===== config.mk =====
export PLATFORM = ihp-sg13g2
export DESIGN_NAME = sound_sched_flat
export DESIGN_NICKNAME = d
export VERILOG_FILES = /design/src/rtl/sound_sched_if.sv /design/src/rtl/sound_sched.sv /design/src/flat_wrapper.sv
export SDC_FILE = /design/constraint.sdc
export NUM_CORES = 1
export LEC_CHECK = 0
export ABC_CLOCK_PERIOD_IN_PS = 1300
export BUFFER_PORTS_ARGS = -buffer_cell sg13g2_buf_4
export CORE_MARGIN = 24
export CORE_UTILIZATION = 47
export CTS_BUF_LIST = sg13g2_buf_4 sg13g2_buf_8
export CTS_CLUSTER_DIAMETER = 200
export DETAILED_ROUTE_END_ITERATION = 10
export HOLD_SLACK_MARGIN = 0.03
export PLACE_DENSITY = 0.68
export SETUP_SLACK_MARGIN = 0.4
export SLEW_MARGIN = 20
export SYNTH_ARGS = -nofsm -noshare
export SYNTH_HDL_FRONTEND = slang
export SYNTH_SLANG_ARGS = --single-unit

===== constraint.sdc =====
create_clock -name CLK -period 1.3 [get_ports CLK]
set_input_delay 0.13 -clock CLK [delete_from_list [all_inputs] [get_ports CLK]]
set_output_delay 0.13 -clock CLK [all_outputs]
set_load 0.01 [all_outputs]

===== src/rtl/sound_sched_if.sv =====
// Speaker scheduler bus: copies of the game controller's lamp/HS/LOSE
// outputs plus the 10 kHz TICK strobe and MUTE, and the scheduler's outputs.
//   master : drives TICK, LAMP, LAMP_ENA, LOSE, HS, MUTE; observes SPK, BUSY
//   slave  : the scheduler itself
interface sound_sched_if;
    logic       TICK;
    logic [1:0] LAMP;
    logic       LAMP_ENA;
    logic       LOSE;
    logic       HS;
    logic       MUTE;
    logic       SPK;
    logic       BUSY;

    modport master (
        output TICK, LAMP, LAMP_ENA, LOSE, HS, MUTE,
        input  SPK, BUSY
    );

    modport slave (
        input  TICK, LAMP, LAMP_ENA, LOSE, HS, MUTE,
        output SPK, BUSY
    );
endinterface


===== src/rtl/sound_sched.sv =====
// Speaker scheduler: arbitrates the single speaker pin between lamp tones,
// a three-note high-score jingle and a lose jingle (LOSE_J > HS_J > LAMP > IDLE).
// Square-wave half-periods are counted in CLK cycles; note durations in TICKs.
// Ports:
//   CLK   : system clock
//   RST_N : asynchronous active-low reset
//   bus   : sound_sched_if.slave
//           in  TICK, LAMP[1:0], LAMP_ENA, LOSE, HS, MUTE
//           out SPK (square wave), BUSY (jingle playing); both registered
module sound_sched #(
    parameter int unsigned TONE0_HALF = 28409,
    parameter int unsigned TONE1_HALF = 22523,
    parameter int unsigned TONE2_HALF = 18939,
    parameter int unsigned TONE3_HALF = 14205,
    parameter int unsigned LOSE_HALF  = 60000,
    parameter int unsigned NOTE_TICKS = 1500,
    parameter int unsigned LOSE_TICKS = 8000
) (
    input  logic         CLK,
    input  logic         RST_N,
    sound_sched_if.slave bus
);

    function automatic int unsigned max2(input int unsigned a, input int unsigned b);
        return (a > b) ? a : b;
    endfunction

    localparam int unsigned HALF_MAX = max2(max2(max2(TONE0_HALF, TONE1_HALF),
                                                 max2(TONE2_HALF, TONE3_HALF)),
                                            LOSE_HALF);
    localparam int unsigned HALF_W   = $clog2(HALF_MAX + 1);
    localparam int unsigned TICK_MAX = max2(NOTE_TICKS, LOSE_TICKS);
    localparam int unsigned TICK_W   = $clog2(TICK_MAX + 1);

    typedef enum logic [1:0] {
        ST_IDLE   = 2'd0,
        ST_LAMP   = 2'd1,
        ST_HS_J   = 2'd2,
        ST_LOSE_J = 2'd3
    } state_t;

    state_t              state;
    state_t              state_n;
    logic                lose_q;
    logic                hs_q;
    logic [1:0]          lamp_q;
    logic [HALF_W-1:0]   half_cnt;
    logic [HALF_W-1:0]   half_n;
    logic [HALF_W-1:0]   half_sel;
    logic                phase;
    logic                phase_n;
    logic [TICK_W-1:0]   tick_cnt;
    logic [TICK_W-1:0]   tick_n;
    logic [1:0]          note_idx;
    logic [1:0]          note_n;
    logic                reload;
    logic                spk_q;
    logic                busy_q;

    logic lose_edge;
    logic hs_edge;
    logic note_done;
    logic lose_done;

    // Rising-edge detect; history regs reset to 0 so a level high at release counts.
    assign lose_edge = bus.LOSE & ~lose_q;
    assign hs_edge   = bus.HS & ~hs_q;
    assign note_done = (tick_cnt == TICK_W'(NOTE_TICKS));
    assign lose_done = (tick_cnt == TICK_W'(LOSE_TICKS));

    // Next state, note index, tick count and tone-reload request.
    always_comb begin
        state_n = state;
        note_n  = note_idx;
        tick_n  = tick_cnt;
        reload  = 1'b0;

        if (lose_edge) begin
            // Also restarts a running lose jingle; a coincident hs_edge is dropped.
            state_n = ST_LOSE_J;
            note_n  = 2'd0;
            tick_n  = '0;
            reload  = 1'b1;
        end else if (hs_edge && (state != ST_LOSE_J)) begin
            state_n = ST_HS_J;
            note_n  = 2'd0;
            tick_n  = '0;
            reload  = 1'b1;
        end else begin
            case (state)
                ST_HS_J: begin
                    if (note_done) begin
                        tick_n = '0;
                        if (note_idx == 2'd2) begin
                            state_n = bus.LAMP_ENA ? ST_LAMP : ST_IDLE;
                            note_n  = 2'd0;
                        end else begin
                            note_n = note_idx + 2'd1;
                            reload = 1'b1;
                        end
                    end else if (bus.TICK) begin
                        tick_n = tick_cnt + 1'b1;
                    end
                end
                ST_LOSE_J: begin
                    if (lose_done) begin
                        state_n = bus.LAMP_ENA ? ST_LAMP : ST_IDLE;
                        tick_n  = '0;
                    end else if (bus.TICK) begin
                        tick_n = tick_cnt + 1'b1;
                    end
                end
                default: begin
                    state_n = bus.LAMP_ENA ? ST_LAMP : ST_IDLE;
                    note_n  = 2'd0;
                    tick_n  = '0;
                end
            endcase
        end

        // Any state change, or a lamp switch while lamp tone is playing, restarts the tone.
        if (state_n != state) begin
            reload = 1'b1;
        end
        if ((state == ST_LAMP) && (state_n == ST_LAMP) && (bus.LAMP != lamp_q)) begin
            reload = 1'b1;
        end
    end

    // Half-period reload value (HALF-1) for the tone that plays next cycle.
    always_comb begin
        half_sel = HALF_W'(TONE0_HALF - 1);
        case (state_n)
            ST_LAMP: begin
                case (bus.LAMP)
                    2'd0:    half_sel = HALF_W'(TONE0_HALF - 1);
                    2'd1:    half_sel = HALF_W'(TONE1_HALF - 1);
                    2'd2:    half_sel = HALF_W'(TONE2_HALF - 1);
                    default: half_sel = HALF_W'(TONE3_HALF - 1);
                endcase
            end
            ST_HS_J: begin
                case (note_n)
                    2'd0:    half_sel = HALF_W'(TONE0_HALF - 1);
                    2'd1:    half_sel = HALF_W'(TONE2_HALF - 1);
                    default: half_sel = HALF_W'(TONE3_HALF - 1);
                endcase
            end
            ST_LOSE_J: half_sel = HALF_W'(LOSE_HALF - 1);
            default:   half_sel = HALF_W'(TONE0_HALF - 1);
        endcase
    end

    // Square-wave generator; counters hold while idle.
    always_comb begin
        half_n  = half_cnt;
        phase_n = phase;
        if (state_n != ST_IDLE) begin
            if (reload) begin
                half_n  = half_sel;
                phase_n = 1'b0;
            end else if (half_cnt == '0) begin
                half_n  = half_sel;
                phase_n = ~phase;
            end else begin
                half_n = half_cnt - 1'b1;
            end
        end
    end

    // State and registered outputs; SPK follows the new phase in the load cycle.
    always_ff @(posedge CLK or negedge RST_N) begin
        if (!RST_N) begin
            state    <= ST_IDLE;
            lose_q   <= 1'b0;
            hs_q     <= 1'b0;
            lamp_q   <= 2'd0;
            half_cnt <= '0;
            phase    <= 1'b0;
            tick_cnt <= '0;
            note_idx <= 2'd0;
            spk_q    <= 1'b0;
            busy_q   <= 1'b0;
        end else begin
            state    <= state_n;
            lose_q   <= bus.LOSE;
            hs_q     <= bus.HS;
            lamp_q   <= bus.LAMP;
            half_cnt <= half_n;
            phase    <= phase_n;
            tick_cnt <= tick_n;
            note_idx <= note_n;
            spk_q    <= phase_n & ~bus.MUTE & (state_n != ST_IDLE);
            busy_q   <= (state_n == ST_HS_J) || (state_n == ST_LOSE_J);
        end
    end

    assign bus.SPK  = spk_q;
    assign bus.BUSY = busy_q;

endmodule


===== src/flat_wrapper.sv =====
// flat-port wrapper written by rule: the top's interface ports become plain ports
module sound_sched_flat 
#(
    parameter int unsigned TONE0_HALF = 28409,
    parameter int unsigned TONE1_HALF = 22523,
    parameter int unsigned TONE2_HALF = 18939,
    parameter int unsigned TONE3_HALF = 14205,
    parameter int unsigned LOSE_HALF  = 60000,
    parameter int unsigned NOTE_TICKS = 1500,
    parameter int unsigned LOSE_TICKS = 8000
)
  (CLK, RST_N, bus_TICK, bus_LAMP, bus_LAMP_ENA, bus_LOSE, bus_HS, bus_MUTE, bus_SPK, bus_BUSY);
  sound_sched_if bus_i ();
  input  logic CLK;
  input  logic RST_N;
  input wire logic [$bits(bus_i.TICK)-1:0] bus_TICK;
  input wire logic [$bits(bus_i.LAMP)-1:0] bus_LAMP;
  input wire logic [$bits(bus_i.LAMP_ENA)-1:0] bus_LAMP_ENA;
  input wire logic [$bits(bus_i.LOSE)-1:0] bus_LOSE;
  input wire logic [$bits(bus_i.HS)-1:0] bus_HS;
  input wire logic [$bits(bus_i.MUTE)-1:0] bus_MUTE;
  output wire logic [$bits(bus_i.SPK)-1:0] bus_SPK;
  output wire logic [$bits(bus_i.BUSY)-1:0] bus_BUSY;
  assign bus_i.TICK = bus_TICK;
  assign bus_i.LAMP = bus_LAMP;
  assign bus_i.LAMP_ENA = bus_LAMP_ENA;
  assign bus_i.LOSE = bus_LOSE;
  assign bus_i.HS = bus_HS;
  assign bus_i.MUTE = bus_MUTE;
  assign bus_SPK = bus_i.SPK;
  assign bus_BUSY = bus_i.BUSY;
  sound_sched #(.TONE0_HALF(TONE0_HALF), .TONE1_HALF(TONE1_HALF), .TONE2_HALF(TONE2_HALF), .TONE3_HALF(TONE3_HALF), .LOSE_HALF(LOSE_HALF), .NOTE_TICKS(NOTE_TICKS), .LOSE_TICKS(LOSE_TICKS)) u_core (.CLK(CLK), .RST_N(RST_N), .bus(bus_i));
endmodule

==> results of run 1 <==
power by group through the flow:
stage	clock network (mW)	logic [mW]	registers, mW
2_1_floorplan	0	0.149	1.82
3_3_place_gp	0	0.307	1.79
3_5_place_dp	0	0.314	1.80
4_1_cts	0.578	0.351	1.78
5_1_grt	0.631	0.406	1.78
6_report	0.554	0.373	1.78
state kept, by name, summed over array words and instances, names as in the netlist:
signal           count
u_core.state         1
u_core.hs_q          1
u_core.note_idx      2
u_core.phase         1
u_core.half_cnt     16
u_core.lamp_q        2
u_core.lose_q        1
u_core.tick_cnt     13
u_core.bus.SPK       1
u_core.bus.BUSY      1
per-stage QoR:
step	power (mW)	utilization (%)	setup TNS, ns	worst slack, ns	cells
global placement	2.10	59.4	-1.57	-0.148	367
CTS	2.71	64.8	-2.66	-0.179	401
floorplan	1.97	-	-0.253	-0.0889	271
detailed placement	2.11	59.4	-2.03	-0.185	367
global route	2.82	67.0	-6.52	-0.364	408
finish	2.70	67.0	-3.19	-0.200	408
Yosys cell counts:
cell type,instances
nor4_2,3
buf_2,5
o21ai_1,30
nand2_1,17
nor3_1,16
a22oi_1,5
or4_1,2
nor4_1,8
and2_1,8
nor2_1,27
a21oi_1,9
nand4_1,5
or3_1,2
nand3_1,14
or2_1,6
xor2_1,7
nor3_2,2
nor2b_1,4
mux2_1,3
buf_4,1
nand2b_1,10
and3_1,1
nor2_2,1
nand3b_1,1
dfrbpq_1,39
a21oi_2,1
inv_1,17
a21o_1,4
a221oi_1,8
buf_1,1
xnor2_1,12
and4_1,2
repair_timing:
| item | CTS | global route |
|---|---|---|
| gates resized for setup | 24 | 27 |
| setup buffers | 16 | 7 |
| pin swaps | 11 | 13 |
| hold endpoints to repair | 2 | 0 |
| endpoints found under the setup margin | 35 | 35 |
| hold buffers | 2 | 0 |
how the worst max path moves through the flow:
stage          cells past startpoint                   to                from  slack [ns]
2_1_floorplan                      7   u_core.half_cnt[1]  u_core.tick_cnt[2]       -0.09
6_report                          10   u_core.half_cnt[8]  u_core.tick_cnt[2]       -0.20
4_1_cts                            9   u_core.half_cnt[2]  u_core.tick_cnt[2]       -0.18
5_1_grt                            9  u_core.half_cnt[10]  u_core.tick_cnt[2]       -0.36
3_5_place_dp                       8  u_core.half_cnt[11]  u_core.tick_cnt[2]       -0.18
3_3_place_gp                       8  u_core.half_cnt[11]  u_core.tick_cnt[2]       -0.15
area by class of cell:
class | count | area, sq um | area share (%)
multi-input combinational | 208 | 2290 | 40.1
sequential | 39 | 1920 | 33.6
timing repair buffer | 128 | 1240 | 21.7
clock buffer | 9 | 131 | 2.28
inverter | 17 | 94.3 | 1.65
clock inverter | 7 | 38.1 | 0.666
layer usage:
layer / routed length [um] / vias to the layer above / GRT usage, %
Metal5: 18 / - / 0
Metal3: 4160 / 58 / 10.6
Metal1: - / 1266 / -
Metal2: 4330 / 1092 / 14.8
Metal4: 303 / 2 / 0
cell families (layout without fill, tap and decap cells):
family	Yosys count	in the layout	share of synthesized area, %
simple gates	129	129	28.7
buf+inv	24	161	3.81
flops	39	39	45.5
xor+xnor	19	19	6.57
mux	3	3	1.30
compound gates	57	57	14.1
critical path: cells and delay by family, from the launching register on:
| kind | cells | cell delay [ns] |
|---|---|---|
| and+or+nand+nor | 4 | 0.57 |
| buffers and inverters | 4 | 0.44 |
| DFF | 1 | 0.20 |
| AOI/OAI and AO/OA | 2 | 0.17 |
==> impl_metrics.env, run 1 <==
export IMPL_grt_remaining_overflow=0
export IMPL_ios=11
export IMPL_place_detailed_hpwl_um=6590
export IMPL_synth_area_per_cell_sq_um=15.5
export IMPL_synth_area_sq_um=4190
export IMPL_fp_dieArea_sq_um=20300
export IMPL_antenna_cells=0
export IMPL_min_path_type="in2reg"
export IMPL_design_area_sq_um=5720
export IMPL_final_max_slew_viol_count=0
export IMPL_slowest_delay_ns=0.22
export IMPL_drv_cap=0
export IMPL_failed_checks="setup timing"
export IMPL_yosysWarnings=1
export IMPL_drive_above_1_share_pct=22.8
export IMPL_yosysTopAreaCell="dfrbpq_1"
export IMPL_fmax_mhz=666
export IMPL_gp_congestion=0.465
export IMPL_p_int_mw=2.18
export IMPL_crit_slowest_cell="nor4_2"
export IMPL_insertion_delay_ns=0.23
export IMPL_final_min_clock_period_ns=1.50
export IMPL_hold_ws_ns=0.0790
export IMPL_hp_start="bus_LOSE"
export IMPL_tightest_slew_ns=0.229
export IMPL_reg2reg_to="u_core.half_cnt[8]"
export IMPL_pwr_share_comb_pct=13.8
export IMPL_drv_fanout=0
export IMPL_ys_types=32
export IMPL_clk_path_buf_depth=2
export IMPL_relSlewSlack_pct=90.9
export IMPL_cp_end_kind="flop"
export IMPL_ant_nets=0
export IMPL_rows=24
export IMPL_cts_buffers=9
export IMPL_min_period_over_period_pct=115
export IMPL_synth_seq_cells=39
export IMPL_drt_total_wl_um=8800
export IMPL_grt_pass1_vias=2488
export IMPL_outcome="finished with violations"
export IMPL_finalHoldViolCount=0
export IMPL_min_to="u_core.lose_q"
export IMPL_core_area_sq_um=8530
export IMPL_p_sw_share_pct=19.5
export IMPL_rsz0062_at_grt="true"
export IMPL_finalSetupViolCount=25
export IMPL_drc_errors=0
export IMPL_r2r_start="u_core.tick_cnt[2]"
export IMPL_seqPwrFrac_pct=65.7
export IMPL_syn_num_nets=280
export IMPL_cp_required_ns=1.40
export IMPL_start_util_pct=49.1
export IMPL_cts_tree="done"
export IMPL_drt_initial_drc_count=123
export IMPL_dpl_cell_area_sq_um=5070
export IMPL_fp_dieH_um=142
export IMPL_clock_sinks=39
export IMPL_worstPathMaxFanout=5
export IMPL_nets=412
export IMPL_cp_arrival_ns=1.60
export IMPL_n_fill_cell=414
export IMPL_crit_path_start_kind="flop"
export IMPL_syn_inst=271
export IMPL_antenna_found_initial=0
export IMPL_vias=2418
export IMPL_htreeDepth=3
export IMPL_postLayoutSetupSlackWorst_ns=-0.200
export IMPL_synthToLayoutAreaGrowth_pct=36.3
export IMPL_grt_start_max_net_pins=9
export IMPL_leakagePower_nw=212
export IMPL_hold_depth=2
export IMPL_grt_usage_pct=6.22
export IMPL_finalClockSkew_ns=0.00814
export IMPL_yosysSeqAreaShare_pct=45.5
export IMPL_worst_r2r_cell_count=10
export IMPL_die_w_um=142
export IMPL_power_switching_mw=0.527
export IMPL_layout_commonest_cell="buf_1"
export IMPL_wl_per_cell_um=21.6
export IMPL_n_tap_cell=0
export IMPL_first_pass_iters=4
export IMPL_path_cells="nand4_1 -> nor4_2 -> a21oi_2 -> buf_2 -> nor4_2 -> buf_4 -> buf_1 -> buf_2 -> nor4_2 -> a21oi_1"
export IMPL_vias_per_cell=5.93
export IMPL_pwr_share_clk_pct=20.5
export IMPL_clk_pin_slew_worst_paths_ns=0.05
export IMPL_crit_top_cell="nor4_2"
export IMPL_p_per_area_nw_per_um2=473
export IMPL_layout_common_cells="84 x buf_1, 34 x dfrbpq_1, 30 x o21ai_1, 28 x buf_4, 23 x inv_1"
export IMPL_synth_top_area_share_pct=45.5
export IMPL_portBuffers=10
export IMPL_synthTopCellsByArea="dfrbpq_1 46%, o21ai_1 6.5%, nor2_1 4.7%, xnor2_1 4.2%, nor3_1 3.5%"
export IMPL_grt_pass1_wl_um=14300
export IMPL_ir_drop_mv=3.04
export IMPL_path_class="reg2reg"
export IMPL_rrSetupSlack_ns=-0.20
export IMPL_clockRootBuffer="buf_4"
Power figures use the tool's default switching activity.
==> run 2, diff against run 1 <==
--- a/config.mk
+++ b/config.mk
@@ -6,14 +6,14 @@
 export NUM_CORES = 1
 export LEC_CHECK = 0
 export ABC_CLOCK_PERIOD_IN_PS = 1300
-export BUFFER_PORTS_ARGS = -buffer_cell sg13g2_buf_4
+export BUFFER_PORTS_ARGS = -buffer_cell sg13g2_buf_2
 export CORE_MARGIN = 24
 export CORE_UTILIZATION = 47
 export CTS_BUF_LIST = sg13g2_buf_4 sg13g2_buf_8
 export CTS_CLUSTER_DIAMETER = 200
 export DETAILED_ROUTE_END_ITERATION = 10
 export HOLD_SLACK_MARGIN = 0.03
-export PLACE_DENSITY = 0.68
+export PLACE_DENSITY = 0.72
 export SETUP_SLACK_MARGIN = 0.4
 export SLEW_MARGIN = 20
 export SYNTH_ARGS = -nofsm -noshare
==> run 2 against run 1 <==
The run still ends with setup timing unresolved; register-to-register slack about the same; clock-buffer cell count unchanged; die area did not move; sequential cell count unchanged; non-clock buffer count is 11 lower; combinational power down 10%; via count decreased by 0.50%; sequential power barely moved; global-route usage decreased by 0.22 points; final cell count is 2.7% lower; critical path depth is 1 lower.
==> impl_metrics.env, run 2 (same netlist as run 1, synthesis figures left out) <==
export IMPL_largest_register_ffs=16
export IMPL_finalClockSkew_ns=0.00890
export IMPL_finalHoldViolCount=0
export IMPL_postLayoutSetupSlackWorst_ns=-0.189
export IMPL_layout_common_cells="77 x buf_1, 30 x o21ai_1, 29 x dfrbpq_1, 28 x buf_2, 23 x inv_1"
export IMPL_clk_pin_slew_worst_paths_ns=0.04
export IMPL_crit_path_start_kind="flop"
export IMPL_hold_ws_ns=0.0732
export IMPL_ir_drop_mv=3.02
export IMPL_cp_arrival_ns=1.58
export IMPL_fp_dieH_um=142
export IMPL_portBuffers=10
export IMPL_insertion_delay_ns=0.23
export IMPL_fp_dieArea_sq_um=20300
export IMPL_vias_per_cell=6.06
export IMPL_cp_required_ns=1.39
export IMPL_outcome="finished with violations"
export IMPL_fmax_mhz=672
export IMPL_pwr_share_clk_pct=20.9
export IMPL_place_ws_ns=-0.201
export IMPL_hp_start="bus_LOSE"
export IMPL_leakagePower_nw=219
export IMPL_multi_input_area_sq_um=2260
export IMPL_antenna_cells=0
export IMPL_clock_sinks=39
export IMPL_drv_fanout=0
export IMPL_hold_depth=2
export IMPL_ant_nets=0
export IMPL_ios=11
export IMPL_gp_congestion=0.461
export IMPL_min_period_over_period_pct=115
export IMPL_rows=24
export IMPL_path_class="reg2reg"
export IMPL_drv_cap=0
export IMPL_htreeDepth=3
export IMPL_power_switching_mw=0.519
export IMPL_clk_path_buf_depth=2
export IMPL_design_area_sq_um=5500
export IMPL_p_int_mw=2.15
export IMPL_reg2reg_to="u_core.half_cnt[2]"
export IMPL_min_path_type="in2reg"
export IMPL_grt_remaining_overflow=0
export IMPL_first_pass_iters=4
export IMPL_core_area_sq_um=8530
export IMPL_dpl_cell_area_sq_um=5000
export IMPL_worstPathMaxFanout=5
export IMPL_rrSetupSlack_ns=-0.19
export IMPL_cts_buffers=9
export IMPL_grt_usage_pct=6.00
export IMPL_largest_register="u_core.half_cnt"
export IMPL_grt_start_max_net_pins=9
export IMPL_drive_above_1_share_pct=22.7
export IMPL_grt_pass1_vias=2431
export IMPL_p_sw_share_pct=19.4
export IMPL_failed_checks="setup timing"
export IMPL_tightest_slew_ns=0.232
export IMPL_drt_total_wl_um=8370
export IMPL_synthToLayoutAreaGrowth_pct=31.1
export IMPL_vias=2406
export IMPL_pwr_share_comb_pct=12.5
export IMPL_drc_errors=0
export IMPL_place_detailed_hpwl_um=6300
export IMPL_regArea_sq_um=1930
export IMPL_total_power_mw=2.67
export IMPL_cp_end_kind="flop"
export IMPL_r2r_start="u_core.tick_cnt[2]"
export IMPL_layout_commonest_cell="buf_1"
export IMPL_final_max_slew_viol_count=0
export IMPL_finalSetupViolCount=18
export IMPL_final_min_clock_period_ns=1.49
export IMPL_drt_initial_drc_count=176
export IMPL_grt_pass1_wl_um=13800
export IMPL_n_fill_cell=456
export IMPL_worst_r2r_cell_count=9
export IMPL_rsz0062_at_grt="true"
export IMPL_final_util_pct=64.4
export IMPL_p_per_area_nw_per_um2=486
export IMPL_relSlewSlack_pct=90.7
export IMPL_wl_per_cell_um=21.1
export IMPL_reg_largest_list="u_core.half_cnt: 16 flops, u_core.tick_cnt: 13 flops"
export IMPL_start_util_pct=49.1
export IMPL_antenna_found_initial=0
export IMPL_n_tap_cell=0
export IMPL_die_w_um=142
export IMPL_min_to="u_core.lose_q"
export IMPL_clockRootBuffer="buf_4"
export IMPL_cts_tree="done"
export IMPL_nets=401
export IMPL_seqPwrFrac_pct=66.6
-- run 2: power by group through the flow --
stage | Sequential, mW | Combinational, mW | Clock [mW]
2_1_floorplan | 1.82 | 0.149 | 0
3_3_place_gp | 1.79 | 0.298 | 0
3_5_place_dp | 1.79 | 0.305 | 0
4_1_cts | 1.78 | 0.323 | 0.575
5_1_grt | 1.78 | 0.375 | 0.635
6_report | 1.78 | 0.334 | 0.558
-- run 2: how the worst max path moves through the flow --
stage	depth (start not counted)	startpoint	slack [ns]	to
5_1_grt	9	u_core.tick_cnt[2]	-0.31	u_core.half_cnt[2]
3_5_place_dp	8	u_core.tick_cnt[2]	-0.20	u_core.half_cnt[11]
6_report	9	u_core.tick_cnt[2]	-0.19	u_core.half_cnt[2]
2_1_floorplan	7	u_core.tick_cnt[2]	-0.09	u_core.half_cnt[1]
4_1_cts	9	u_core.tick_cnt[3]	-0.15	u_core.half_cnt[1]
3_3_place_gp	8	u_core.tick_cnt[2]	-0.14	u_core.half_cnt[1]
-- run 2: final cells by class --
| class | count | share of cell area [%] |
|---|---|---|
| Multi-Input combinational cell | 208 | 41.1 |
| Timing Repair Buffer | 117 | 19.0 |
| Sequential cell | 39 | 35.1 |
| Clock buffer | 9 | 2.38 |
| Inverter | 17 | 1.72 |
| Clock inverter | 7 | 0.693 |
-- run 2: layer usage --
metal / up-vias / routed length (um) / share of wire (%) / GRT usage (%)
Metal3: 42 / 3840 / 46 / 9.60
Metal5: - / 0 / 0 / 0
Metal4: 0 / 267 / 3.2 / 0
Metal2: 1123 / 4260 / 51 / 15.0
Metal1: 1241 / - / - / -
-- run 2: repair_timing --
| action | in CTS | in global routing |
|---|---|---|
| setup buffers | 12 | 5 |
| setup endpoints to repair | 34 | 35 |
| hold endpoints to repair | 2 | 0 |
| gates resized for setup | 21 | 20 |
| gates cloned | 0 | 0 |
| pin swaps | 28 | 13 |
| hold buffers | 2 | 0 |
-- run 2: worst max-delay path, cell delays in order, from the launching register on --
cell and delay, ns:
dfrbpq_2 0.20, nand4_1 0.18, nor4_2 0.16, buf_2 0.12
a21oi_2 0.09, nor4_2 0.18, buf_2 0.17, buf_2 0.10
nor4_2 0.04, a221oi_1 0.09
-- run 2: stage by stage --
| stage | std cells | setup TNS (ns) |
|---|---|---|
| 6_report | 397 | -2.42 |
| 5_1_grt | 397 | -4.93 |
| 4_1_cts | 392 | -2.06 |
| 3_5_place_dp | 362 | -2.24 |
| 3_3_place_gp | 362 | -1.51 |
| 2_1_floorplan | 271 | -0.253 |
